--- config.mk ---
export PLATFORM = ihp-sg13g2
export DESIGN_NAME = bin_rtc
export DESIGN_NICKNAME = d
export VERILOG_FILES = /design/src/rtl/bin_rtc_pkg.sv /design/src/rtl/bin_rtc_wrap_ctr.sv /design/src/rtl/bin_rtc.sv
export SDC_FILE = /design/constraint.sdc
export NUM_CORES = 1
export LEC_CHECK = 0
export BUFFER_PORTS_ARGS = -buffer_cell sg13g2_buf_2
export CORE_MARGIN = 20
export CORE_UTILIZATION = 40
export CTS_CLUSTER_SIZE = 6
export DETAILED_ROUTE_END_ITERATION = 8
export GPL_TIMING_DRIVEN = 0
export PLACE_DENSITY_LB_ADDON = 0.12
export SYNTH_ARGS = -nofsm -noshare
export SYNTH_HDL_FRONTEND = slang
export SYNTH_SLANG_ARGS = --single-unit
export TNS_END_PERCENT = 50
--- constraint.sdc ---
create_clock -name clk_i -period 1.76 [get_ports clk_i]
set_input_delay 0 -clock clk_i [delete_from_list [all_inputs] [get_ports clk_i]]
set_output_delay 0 -clock clk_i [all_outputs]
set_load 0.01 [all_outputs]
--- src/rtl/bin_rtc_pkg.sv ---
// bin_rtc_pkg: shared constants, set-target encoding and 12 h display helper
// for the binary real-time clock.
package bin_rtc_pkg;

  localparam int SEC_MAX  = 59;
  localparam int MIN_MAX  = 59;
  localparam int HOUR_MAX = 23;

  typedef enum logic {
    TGT_TIME  = 1'b0,
    TGT_ALARM = 1'b1
  } target_e;

  // Maps an internal 0-23 hour to {pm, 1-12 display hour}.
  function automatic logic [5:0] to_12h(input logic [4:0] h);
    logic       pm;
    logic [4:0] m;
    pm = (h >= 5'd12);
    m  = pm ? (h - 5'd12) : h;
    return {pm, (m == 5'd0) ? 5'd12 : m};
  endfunction

endpackage

--- src/rtl/bin_rtc_wrap_ctr.sv ---
// bin_rtc_wrap_ctr: mod-(MAX+1) up/down counter.
//   clk_i    system clock
//   reset_i  asynchronous active-high reset (count -> 0)
//   inc_i    step up, MAX wraps to 0 (wins if inc_i and dec_i coincide)
//   dec_i    step down, 0 wraps to MAX
//   count_o  current value
//   carry_o  high when this cycle's increment wraps MAX -> 0
module bin_rtc_wrap_ctr #(
  parameter int MAX = 59,
  parameter int W   = 6
) (
  input  logic         clk_i,
  input  logic         reset_i,
  input  logic         inc_i,
  input  logic         dec_i,
  output logic [W-1:0] count_o,
  output logic         carry_o
);

  localparam logic [W-1:0] TOP = W'(MAX);

  assign carry_o = inc_i && (count_o == TOP);

  always_ff @(posedge clk_i or posedge reset_i) begin
    if (reset_i) begin
      count_o <= '0;
    end else if (inc_i) begin
      count_o <= (count_o == TOP) ? '0 : count_o + W'(1);
    end else if (dec_i) begin
      count_o <= (count_o == '0) ? TOP : count_o - W'(1);
    end
  end

endmodule

--- src/rtl/bin_rtc.sv ---
// bin_rtc: binary real-time clock with 12/24 h display, set stepping and an
// hh:mm alarm.
//   CLK_HZ        input clock frequency in Hz (>= 2)
//   clk_i         system clock
//   reset_i       asynchronous active-high reset
//   time_set_i    1 = set mode (counting frozen), 0 = run
//   id_switch_i   step direction: 1 = increment, 0 = decrement
//   hour_id_i     hour step request (rising edge)
//   minute_id_i   minute step request (rising edge)
//   seconds_id_i  seconds step request (rising edge)
//   target_sel_i  set-mode target: 0 = time, 1 = alarm
//   mode_24h_i    1 = 24 h display, 0 = 12 h display
//   alarm_en_i    alarm enable
//   hour_o, minute_o, seconds_o, pm_o   displayed time (or alarm while editing it)
//   tick_o        one-cycle pulse per elapsed second
//   alarm_o       one-cycle alarm-match pulse
module bin_rtc #(
  parameter int CLK_HZ = 100
) (
  input  logic       clk_i,
  input  logic       reset_i,
  input  logic       time_set_i,
  input  logic       id_switch_i,
  input  logic       hour_id_i,
  input  logic       minute_id_i,
  input  logic       seconds_id_i,
  input  logic       target_sel_i,
  input  logic       mode_24h_i,
  input  logic       alarm_en_i,
  output logic [4:0] hour_o,
  output logic [5:0] minute_o,
  output logic [5:0] seconds_o,
  output logic       pm_o,
  output logic       tick_o,
  output logic       alarm_o
);
  import bin_rtc_pkg::*;

  localparam int             PW       = $clog2(CLK_HZ);
  localparam logic [PW-1:0]  PRE_LAST = PW'(CLK_HZ - 1);

  logic [PW-1:0] presc;
  logic          tick_en;
  logic          hour_prev, min_prev, sec_prev;
  logic          hour_edge, min_edge, sec_edge;
  logic          sec_step, min_step, hour_step;
  logic          to_alarm;
  target_e       tgt;

  logic       sec_inc, sec_dec, min_inc, min_dec, hour_inc, hour_dec;
  logic       amin_inc, amin_dec, ahour_inc, ahour_dec;
  logic       sec_carry, min_carry, hour_carry;
  logic       amin_carry_unused, ahour_carry_unused;
  logic [5:0] sec, min, amin;
  logic [4:0] hour, ahour;
  logic [5:0] next_min;
  logic [4:0] next_hour;
  logic       alarm_hit;

  assign tick_en = !time_set_i && (presc == PRE_LAST);

  // Prescaler is parked at 0 in set mode so leaving set mode starts a full second.
  always_ff @(posedge clk_i or posedge reset_i) begin
    if (reset_i) begin
      presc <= '0;
    end else if (time_set_i || tick_en) begin
      presc <= '0;
    end else begin
      presc <= presc + PW'(1);
    end
  end

  always_ff @(posedge clk_i or posedge reset_i) begin
    if (reset_i) begin
      hour_prev <= 1'b0;
      min_prev  <= 1'b0;
      sec_prev  <= 1'b0;
    end else begin
      hour_prev <= hour_id_i;
      min_prev  <= minute_id_i;
      sec_prev  <= seconds_id_i;
    end
  end

  assign hour_edge = hour_id_i && !hour_prev;
  assign min_edge  = minute_id_i && !min_prev;
  assign sec_edge  = seconds_id_i && !sec_prev;

  // One step per cycle; a seconds edge consumes the cycle even when it is
  // ignored for the alarm target.
  assign sec_step  = time_set_i && sec_edge;
  assign min_step  = time_set_i && !sec_edge && min_edge;
  assign hour_step = time_set_i && !sec_edge && !min_edge && hour_edge;

  assign tgt      = target_e'(target_sel_i);
  assign to_alarm = (tgt == TGT_ALARM);

  // Run-mode carries chain combinationally so a full rollover lands on one edge.
  assign sec_inc  = tick_en || (sec_step && !to_alarm && id_switch_i);
  assign sec_dec  = sec_step && !to_alarm && !id_switch_i;
  assign min_inc  = (tick_en && sec_carry) || (min_step && !to_alarm && id_switch_i);
  assign min_dec  = min_step && !to_alarm && !id_switch_i;
  assign hour_inc = (tick_en && min_carry) || (hour_step && !to_alarm && id_switch_i);
  assign hour_dec = hour_step && !to_alarm && !id_switch_i;

  assign amin_inc  = min_step && to_alarm && id_switch_i;
  assign amin_dec  = min_step && to_alarm && !id_switch_i;
  assign ahour_inc = hour_step && to_alarm && id_switch_i;
  assign ahour_dec = hour_step && to_alarm && !id_switch_i;

  bin_rtc_wrap_ctr #(.MAX(SEC_MAX), .W(6)) u_sec (
    .clk_i(clk_i), .reset_i(reset_i), .inc_i(sec_inc), .dec_i(sec_dec),
    .count_o(sec), .carry_o(sec_carry)
  );

  bin_rtc_wrap_ctr #(.MAX(MIN_MAX), .W(6)) u_min (
    .clk_i(clk_i), .reset_i(reset_i), .inc_i(min_inc), .dec_i(min_dec),
    .count_o(min), .carry_o(min_carry)
  );

  bin_rtc_wrap_ctr #(.MAX(HOUR_MAX), .W(5)) u_hour (
    .clk_i(clk_i), .reset_i(reset_i), .inc_i(hour_inc), .dec_i(hour_dec),
    .count_o(hour), .carry_o(hour_carry)
  );

  bin_rtc_wrap_ctr #(.MAX(MIN_MAX), .W(6)) u_amin (
    .clk_i(clk_i), .reset_i(reset_i), .inc_i(amin_inc), .dec_i(amin_dec),
    .count_o(amin), .carry_o(amin_carry_unused)
  );

  bin_rtc_wrap_ctr #(.MAX(HOUR_MAX), .W(5)) u_ahour (
    .clk_i(clk_i), .reset_i(reset_i), .inc_i(ahour_inc), .dec_i(ahour_dec),
    .count_o(ahour), .carry_o(ahour_carry_unused)
  );

  // Time as it will be after this tick, so the registered alarm pulse lines
  // up with the new hh:mm:00 appearing on the outputs.
  assign next_min  = min_carry  ? 6'd0 : min  + {5'd0, min_inc};
  assign next_hour = hour_carry ? 5'd0 : hour + {4'd0, hour_inc};
  assign alarm_hit = tick_en && sec_carry && alarm_en_i &&
                     (next_min == amin) && (next_hour == ahour);

  always_ff @(posedge clk_i or posedge reset_i) begin
    if (reset_i) begin
      tick_o  <= 1'b0;
      alarm_o <= 1'b0;
    end else begin
      tick_o  <= tick_en;
      alarm_o <= alarm_hit;
    end
  end

  logic       show_alarm;
  logic [4:0] disp_h;
  logic [5:0] h12;

  assign show_alarm = time_set_i && to_alarm;
  assign disp_h     = show_alarm ? ahour : hour;
  assign h12        = to_12h(disp_h);

  always_comb begin
    minute_o  = show_alarm ? amin : min;
    seconds_o = show_alarm ? 6'd0 : sec;
    if (mode_24h_i) begin
      hour_o = disp_h;
      pm_o   = 1'b0;
    end else begin
      hour_o = h12[4:0];
      pm_o   = h12[5];
    end
  end

endmodule

==> results.md, run 1 <==
- Total CTS buffers: 9
- Die height: 162 um
- Hold Path End: presc[3]$_DFF_PP0_
- Reg2Reg Depth: 11
- Clock transition at path regs: 40 ps
- Metal4 wire length: slightly above 700 um
- Rel. slew slack: 0.873
- RSZ-0062 raised after global routing: no
- Setup crit end kind: flip-flop
- Setup TNS Final: 0 ps
- Critical Path AT: 1800 ps
- Area share of the largest cell type after synthesis: 0.329
- Area growth syn-to-layout: 12.8%
- CTS tree: done
- DRC: 0
- Tightest Hold Check Type: input port to flip-flop
- Nets@finish: 522
- Dpl hpwl: approximately 9.7 mm
- Final hold slack: 83.6 ps
- WL final: 12.9 mm
- Metal2 WL: between 6 and 7 mm
- Hold path start: time_set_i
- Sink Count: 40
- Metal3 wire length: 5.85 mm
- Clk Latency, worst-skew pair: 230 ps
- Crit share post-route: 0.967
- Main combinational cell family by area after synthesis: simple AND/OR/NAND/NOR gates
- Post-DRT Antenna Nets: 0
- Most common cell after layout, fill and taps aside: buf_1
- Clk root buf: buf_4
- CP required: about 1900 ps
- Worst Tran Pin Value: 318 ps
- Simple-Gate Fraction of Synth Area: 0.278
- Dominant cell type by area after synthesis: dfrbpq_1
- Synthesized area per cell: 13.8 um^2
- Startpoint Class: input port
- Max-fanout violation count: 0
- CTS H-Tree Depth: 3
- Top cells by area, synth: dfrbpq_1 (33%), o21ai_1 (7.8%), nor2_1 (4.4%)
- Worst-path maximum fanout: 8
- Post-layout util: 0.472
- Largest net degree at the start of global routing: 9
- Synth warn: 1
- Initial antenna violation count: 0
- RD Place Congestion: 0.475
- Worst vdd ir: 7.02 mV
- Initial Utilization: 0.419
- Antenna cells: 0
- Initial drt markers: between 300 and 400
- Outcome: complete, no violations
- Core area: 14200 um^2
- Yosys cell types: 38
- DR WL/cell: 25.2 um
- Worst Path Class, Setup: input port to flip-flop
- Io pins: 30
- Vias in the first global route: 3276
- Post-synthesis sequential area ratio: 0.329
- Storage element area: just under 2000 um^2
- Synth Flop Type: dfrbpq_1
- Launch point of the worst reg-to-reg path: u_min.count_o[3]$_DFFE_PP0P_
- Leakage: 502 nW
- R2R Setup Slk: 80 ps
- Mapped Nets: about 440
- Max-Cap Viols: 0
- DRT Pass-1 Iters: 4
- Die W: 162 um
- Hold path depth: 3
- Filler instances: about 900
- PortBufs: 27
- Commonest non-fill, non-tap cells in the layout: buf_1 (56), o21ai_1 (51), buf_2 (36), dfrbpq_1 (36), nor2_1 (35)
- Final setup fails: 0
- Final min period: about 1700 ps
- Slew Limit Fails: 0
- Clock buffer depth: 2
- Endpoints failing hold: 0
- Xor and xnor area share after synthesis: 0.0682
- PwrDens: 535 nW/um^2
- Well-tap cell count: 0
- Gr usage total: 0.0676
- Compound-gate portion of the synthesized area: 0.184
- Total number of vias: 3311
- RR Endpoint: alarm_o$_DFF_PP0_
- Vias per cell: roughly 6.5
- Cells after synthesis: between 400 and 500
- First-pass GRT wire length: 20.6 mm
- Achievable Freq: roughly 0.59 GHz
- Die area: 26300 um^2
- Row count: 31
- Area of the multi-input gates: 3400 um^2
- Yosys reg bits: 40
- Total gr overflow: 0
- Post-synthesis mux area share: 0.0365
- Share of layout cells above drive strength 1: 0.155
- Synthesized cell area: 5960 um^2
- Clk_skew: 8.84 ps
==> worst max path at each step <==
stage,start,to,slack [ps]
CTS,u_sec.count_o[1]$_DFFE_PP0P_,alarm_o$_DFF_PP0_,6
global placement,presc[0]$_DFF_PP0_,alarm_o$_DFF_PP0_,180
floorplan,presc[0]$_DFF_PP0_,alarm_o$_DFF_PP0_,350
detailed placement,u_sec.count_o[0]$_DFFE_PP0P_,alarm_o$_DFF_PP0_,-140
finish,seconds_id_i,alarm_o$_DFF_PP0_,60
global route,u_min.count_o[3]$_DFFE_PP0P_,alarm_o$_DFF_PP0_,0.2
==> cell usage after synthesis, types with 2 or more instances <==
cell,n
and4_1,4
mux2_1,12
nand3b_1,6
inv_1,20
nor2b_1,8
buf_1,22
nand2b_1,9
or3_1,6
xnor2_1,16
nand3_1,20
a21oi_2,2
a221oi_1,6
buf_4,3
and3_1,5
nor3_1,21
nor2_1,36
a22oi_1,17
o21ai_1,51
buf_8,8
buf_2,10
a21oi_1,28
nand2_1,24
and2_1,15
or2_1,4
xor2_1,12
dfrbpq_1,40
nor4_2,2
a21o_1,5
nand4_1,12
==> stage by stage <==
step	instances	cell area, um^2	total power [mW]	worst slack [ps]
after CTS	504	6650	3.59	5.84
after floorplan	433	5960	2.74	348
final	510	6720	3.60	58.3
after detailed placement	490	6420	3.15	-140
after global routing	510	6720	3.84	0.237
after global placement	460	6200	3.08	177
==> cell families (layout without fill, tap and decap cells) <==
group,after synthesis,after routing
buffers and inverters,65,142
DFF,40,40
xor gates and xnor gates,28,28
and+or+nand+nor,178,178
AOI/OAI and AO/OA,110,110
muxes,12,12
==> layout make-up <==
type                            count  area share
Sequential cell                    40       0.293
Multi-Input combinational cell    328       0.505
Inverter                           22      0.0205
Buffer                             42      0.0704
Clock buffer                        9      0.0194
Timing Repair Buffer               69      0.0918
==> flip-flops by register name (all words and copies together), names as in the netlist <==
signal	cells
hour_prev	1
tick_o	1
presc	7
min_prev	1
u_hour.count_o	5
u_min.count_o	6
alarm_o	1
u_sec.count_o	6
u_ahour.count_o	5
sec_prev	1
u_amin.count_o	6
==> worst max-delay path: stages <==
cell and delay, ps:
dlygate4sd3_1 360, buf_2 80, nor2b_2 120, nor4_2 310, or2_1 160, buf_8 80
a21o_2 110, buf_8 70, buf_4 110, nand2_2 70, mux2_1 150, and4_1 180
==> where the power goes <==
group          internal (mW)  switching (mW)
clock network          0.188           0.222
logic                  0.723           0.849
registers               1.53          0.0848
total                   2.44            1.16
==> per-layer routing <==
metal	part of all wire	GRT usage
Metal5	0.0019	0
Metal2	0.49	0.168
Metal3	0.45	0.109
Metal4	0.055	0
==> timing repair <==
action	4_1_cts	5_1_grt
gates resized for setup	5	9
endpoints found under the hold margin	8	0
endpoints found under the setup margin	4	3
hold buffers	5	0
pin swaps	1	6
setup buffers	0	7
No activity file was read; power rests on OpenSTA's default activity.
==> run 2, diff against run 1 <==
Settings changed: CORE_MARGIN 20 to default.
==> run 2 against run 1 <==
Net effect: non-clock buffer count unchanged; via count shrank 1.4%; die area decreased by 6.1%; routed wire length is 1.6% lower; fmax increased by 1.8%; worst setup slack better by 30 ps; count of clock-buffer cells in the layout is the same; sequential share of layout area hardly changed; clock skew up 3.7 ps; critical path type is now flip-flop to flip-flop; critical endpoint unchanged.
==> results.md, run 2 (synthesis gave the netlist of run 1 again) <==
- Outcome: complete, no violations
- Slew Limit Fails: 0 (unchanged)
- Sink Count: 40 (unchanged)
- Rel. slew slack: 0.876 (+0.00235)
- Power Internal: 2.43 mW (-0.47%)
- PortBufs: 27 (unchanged)
- Hold Path End: presc[3]$_DFF_PP0_
- Sw Share: 0.321 (-0.000595)
- Combinational power share: 0.432 (-0.005)
- Grt Metal3 use: 0.115 (+0.00601)
- First-pass GRT wire length: 20.4 mm (-0.98%)
- Vias in the first global route: 3298 (+0.67%)
- Row count: 31 (unchanged)
- Sequential share of power: 0.452 (+0.004)
- Share of layout cells above drive strength 1: 0.153 (-0.00196)
- DRT Pass-1 Iters: 4 (unchanged)
- Metal4 global-route usage: 0.00167 (+0.00167)
- Launch point of the worst reg-to-reg path: u_sec.count_o[2]$_DFFE_PP0P_
- Well-tap cell count: 0 (unchanged)
- CP required: 1870 ps (about the same)
- Metal2 WL: 6.54 mm (+4.0%)
- Antenna cells: 0 (unchanged)
- Nets@finish: 522 (unchanged)
- Die W: 157 um (-3.1%)
- Max-Cap Viols: 0 (unchanged)
- Reg2Reg Depth: 12 (+1)
- Max FFs per register: 7 (unchanged)
- Largest stage delay, worst path: 180 ps (-180 ps)
- Worst Tran Pin Value: 312 ps (-5.89 ps)
- Clk_skew: 12.6 ps (+3.73 ps)
- Max-fanout violation count: 0 (unchanged)
- Final hold slack: 88.3 ps (+4.70 ps)
- Area growth syn-to-layout: 12.8% (about the same)
- Cell Chain, Critical Path: buf_1 -> nor3_2 -> buf_4 -> buf_4 -> or2_1 -> buf_8 -> a21o_2 -> buf_8 -> buf_4 -> nand2_2 -> mux2_1 -> and4_1
- CTS H-Tree Depth: 3 (unchanged)
- Critical Path AT: 1780 ps (-20 ps)
- Startpoint Class: flip-flop
- Setup crit end kind: flip-flop
- Initial antenna violation count: 0 (unchanged)
- Worst Path Class, Setup: flip-flop to flip-flop
- DR WL/cell: 24.8 um (-1.6%)
- CTS tree: done
- Tightest Hold Check Type: input port to flip-flop
- WL final: 12.7 mm (-1.6%)
- Clock transition at path regs: 40 ps (about the same)
- Initial drt markers: 326 (+7.2%)
- Clock buffer depth: 2 (unchanged)
- Io pins: 30 (unchanged)
- Largest net degree at the start of global routing: 9 (unchanged)
- Crit share post-route: 0.950 (-0.0172)
- Commonest non-fill, non-tap cells in the layout: buf_1 (56), o21ai_1 (51), buf_2 (36), nor2_1 (36), dfrbpq_1 (36)
- Most common cell after layout, fill and taps aside: buf_1
- Achievable Freq: 0.598 GHz (+1.8%)
- R2R Setup Slk: 90 ps (about the same)
- Gr usage total: 0.0724 (+0.00476)
- Worst-path maximum fanout: 8 (unchanged)
- Leakage: 500 nW (-0.25%)
- Crit path top cell by count: buf_4
- GR Layer Usage Metal2: 0.180 (+0.0116)
- DRC: 0 (unchanged)
- Total number of vias: 3263 (-1.4%)
- Metal3 wire length: 5.67 mm (-3.0%)
- Clk root buf: buf_4
- Initial Utilization: 0.419 (unchanged)
- Sw Pwr: 1.15 mW (-0.74%)
- Worst vdd ir: 9.39 mV (+34%)
- Endpoints failing hold: 0 (unchanged)
- Final Instance Area: 6720 um^2 (about the same)
- GR peak layer: Metal2
- Core area: 14200 um^2 (unchanged)
- Slowest-stage cell, CP: and4_1
- Total gr overflow: 0 (unchanged)
- Clk Latency, worst-skew pair: 240 ps (about the same)
- Post-layout util: 0.472 (about the same)
- RR Endpoint: alarm_o$_DFF_PP0_
- Die height: 157 um (-3.1%)
- Biggest register: presc
- RD Place Congestion: 0.472 (-0.57%)
- Clock network fraction of total power: 0.116 (+0.002)
- Final setup fails: 0 (unchanged)
- RSZ-0062 raised after global routing: no
- Post-DRT Antenna Nets: 0 (unchanged)
- Final min period: 1670 ps (-30.2 ps)
- Total CTS buffers: 9 (unchanged)
- Hold path depth: 3 (unchanged)
- Hold path start: time_set_i
- PwrDens: 532 nW/um^2 (-0.50%)
- Metal4 wire length: 442 um (-37%)
- Dpl hpwl: 9.64 mm (-1.0%)
- Area after DPL: 6410 um^2 (-0.11%)
- Die area: 24700 um^2 (-6.1%)
- Vias per cell: 6.40 (-1.4%)
## run 2: cell count changes in the layout (fill, tap and decap cells not counted)
cell / before / now
nor2_1: 35 / 36
nor2_2: 2 / 1
## run 2: critical path, delay by kind of cell, from the launching register on
kind                   cells  cell delay [ps]
DFF                        1              170
and+or+nand+nor            4              490
AOI/OAI and AO/OA          1              110
buffers and inverters      6              620
muxes                      1              160
## run 2: final cells by class
type / instances / area, um^2
Fill cell: 878 / 7510
Inverter: 22 / 138
Clock buffer: 9 / 131
Sequential cell: 40 / 1970
Buffer: 42 / 474
Multi-Input combinational cell: 328 / 3390
Timing Repair Buffer: 69 / 617
## run 2: how the worst max path moves through the flow
stage | endpoint | depth (start not counted) | startpoint | slack [ps]
2_1_floorplan | alarm_o$_DFF_PP0_ | 11 | presc[0]$_DFF_PP0_ | 350
3_3_place_gp | alarm_o$_DFF_PP0_ | 11 | presc[0]$_DFF_PP0_ | 160
3_5_place_dp | alarm_o$_DFF_PP0_ | 13 | u_sec.count_o[0]$_DFFE_PP0P_ | -150
4_1_cts | alarm_o$_DFF_PP0_ | 13 | u_sec.count_o[0]$_DFFE_PP0P_ | 20
5_1_grt | alarm_o$_DFF_PP0_ | 12 | presc[1]$_DFF_PP0_ | 3
6_report | alarm_o$_DFF_PP0_ | 12 | u_sec.count_o[2]$_DFFE_PP0P_ | 90
## run 2: power by group through the flow
stage	logic (mW)	clock network, mW	registers [mW]
6_report	1.54	0.416	1.62
5_1_grt	1.71	0.474	1.63
4_1_cts	1.54	0.437	1.61
3_5_place_dp	1.53	0	1.62
3_3_place_gp	1.46	0	1.62
2_1_floorplan	1.14	0	1.60
## run 2: repair_timing
item                                   4_1_cts  5_1_grt
pin swaps                                    1        8
hold buffers                                 5        0
resized for setup                            6        7
setup endpoints to repair                    5        2
endpoints found under the hold margin        9        0
setup buffers                                0        8
## run 2: metal layers
metal   part of all wire  vias to the layer above
Metal3              0.45                      101
Metal4             0.035                        2
Metal5           0.00040                        -
Metal1                 -                     1687
Metal2              0.52                     1473
## run 2: metrics by stage
step	worst slack, ps	power [mW]	std cells	setup TNS [ps]
2_1_floorplan	348	2.74	433	0
5_1_grt	3.32	3.82	510	0
4_1_cts	21.1	3.58	503	0
6_report	88.5	3.58	510	0
3_3_place_gp	164	3.08	460	0
3_5_place_dp	-154	3.15	489	-262
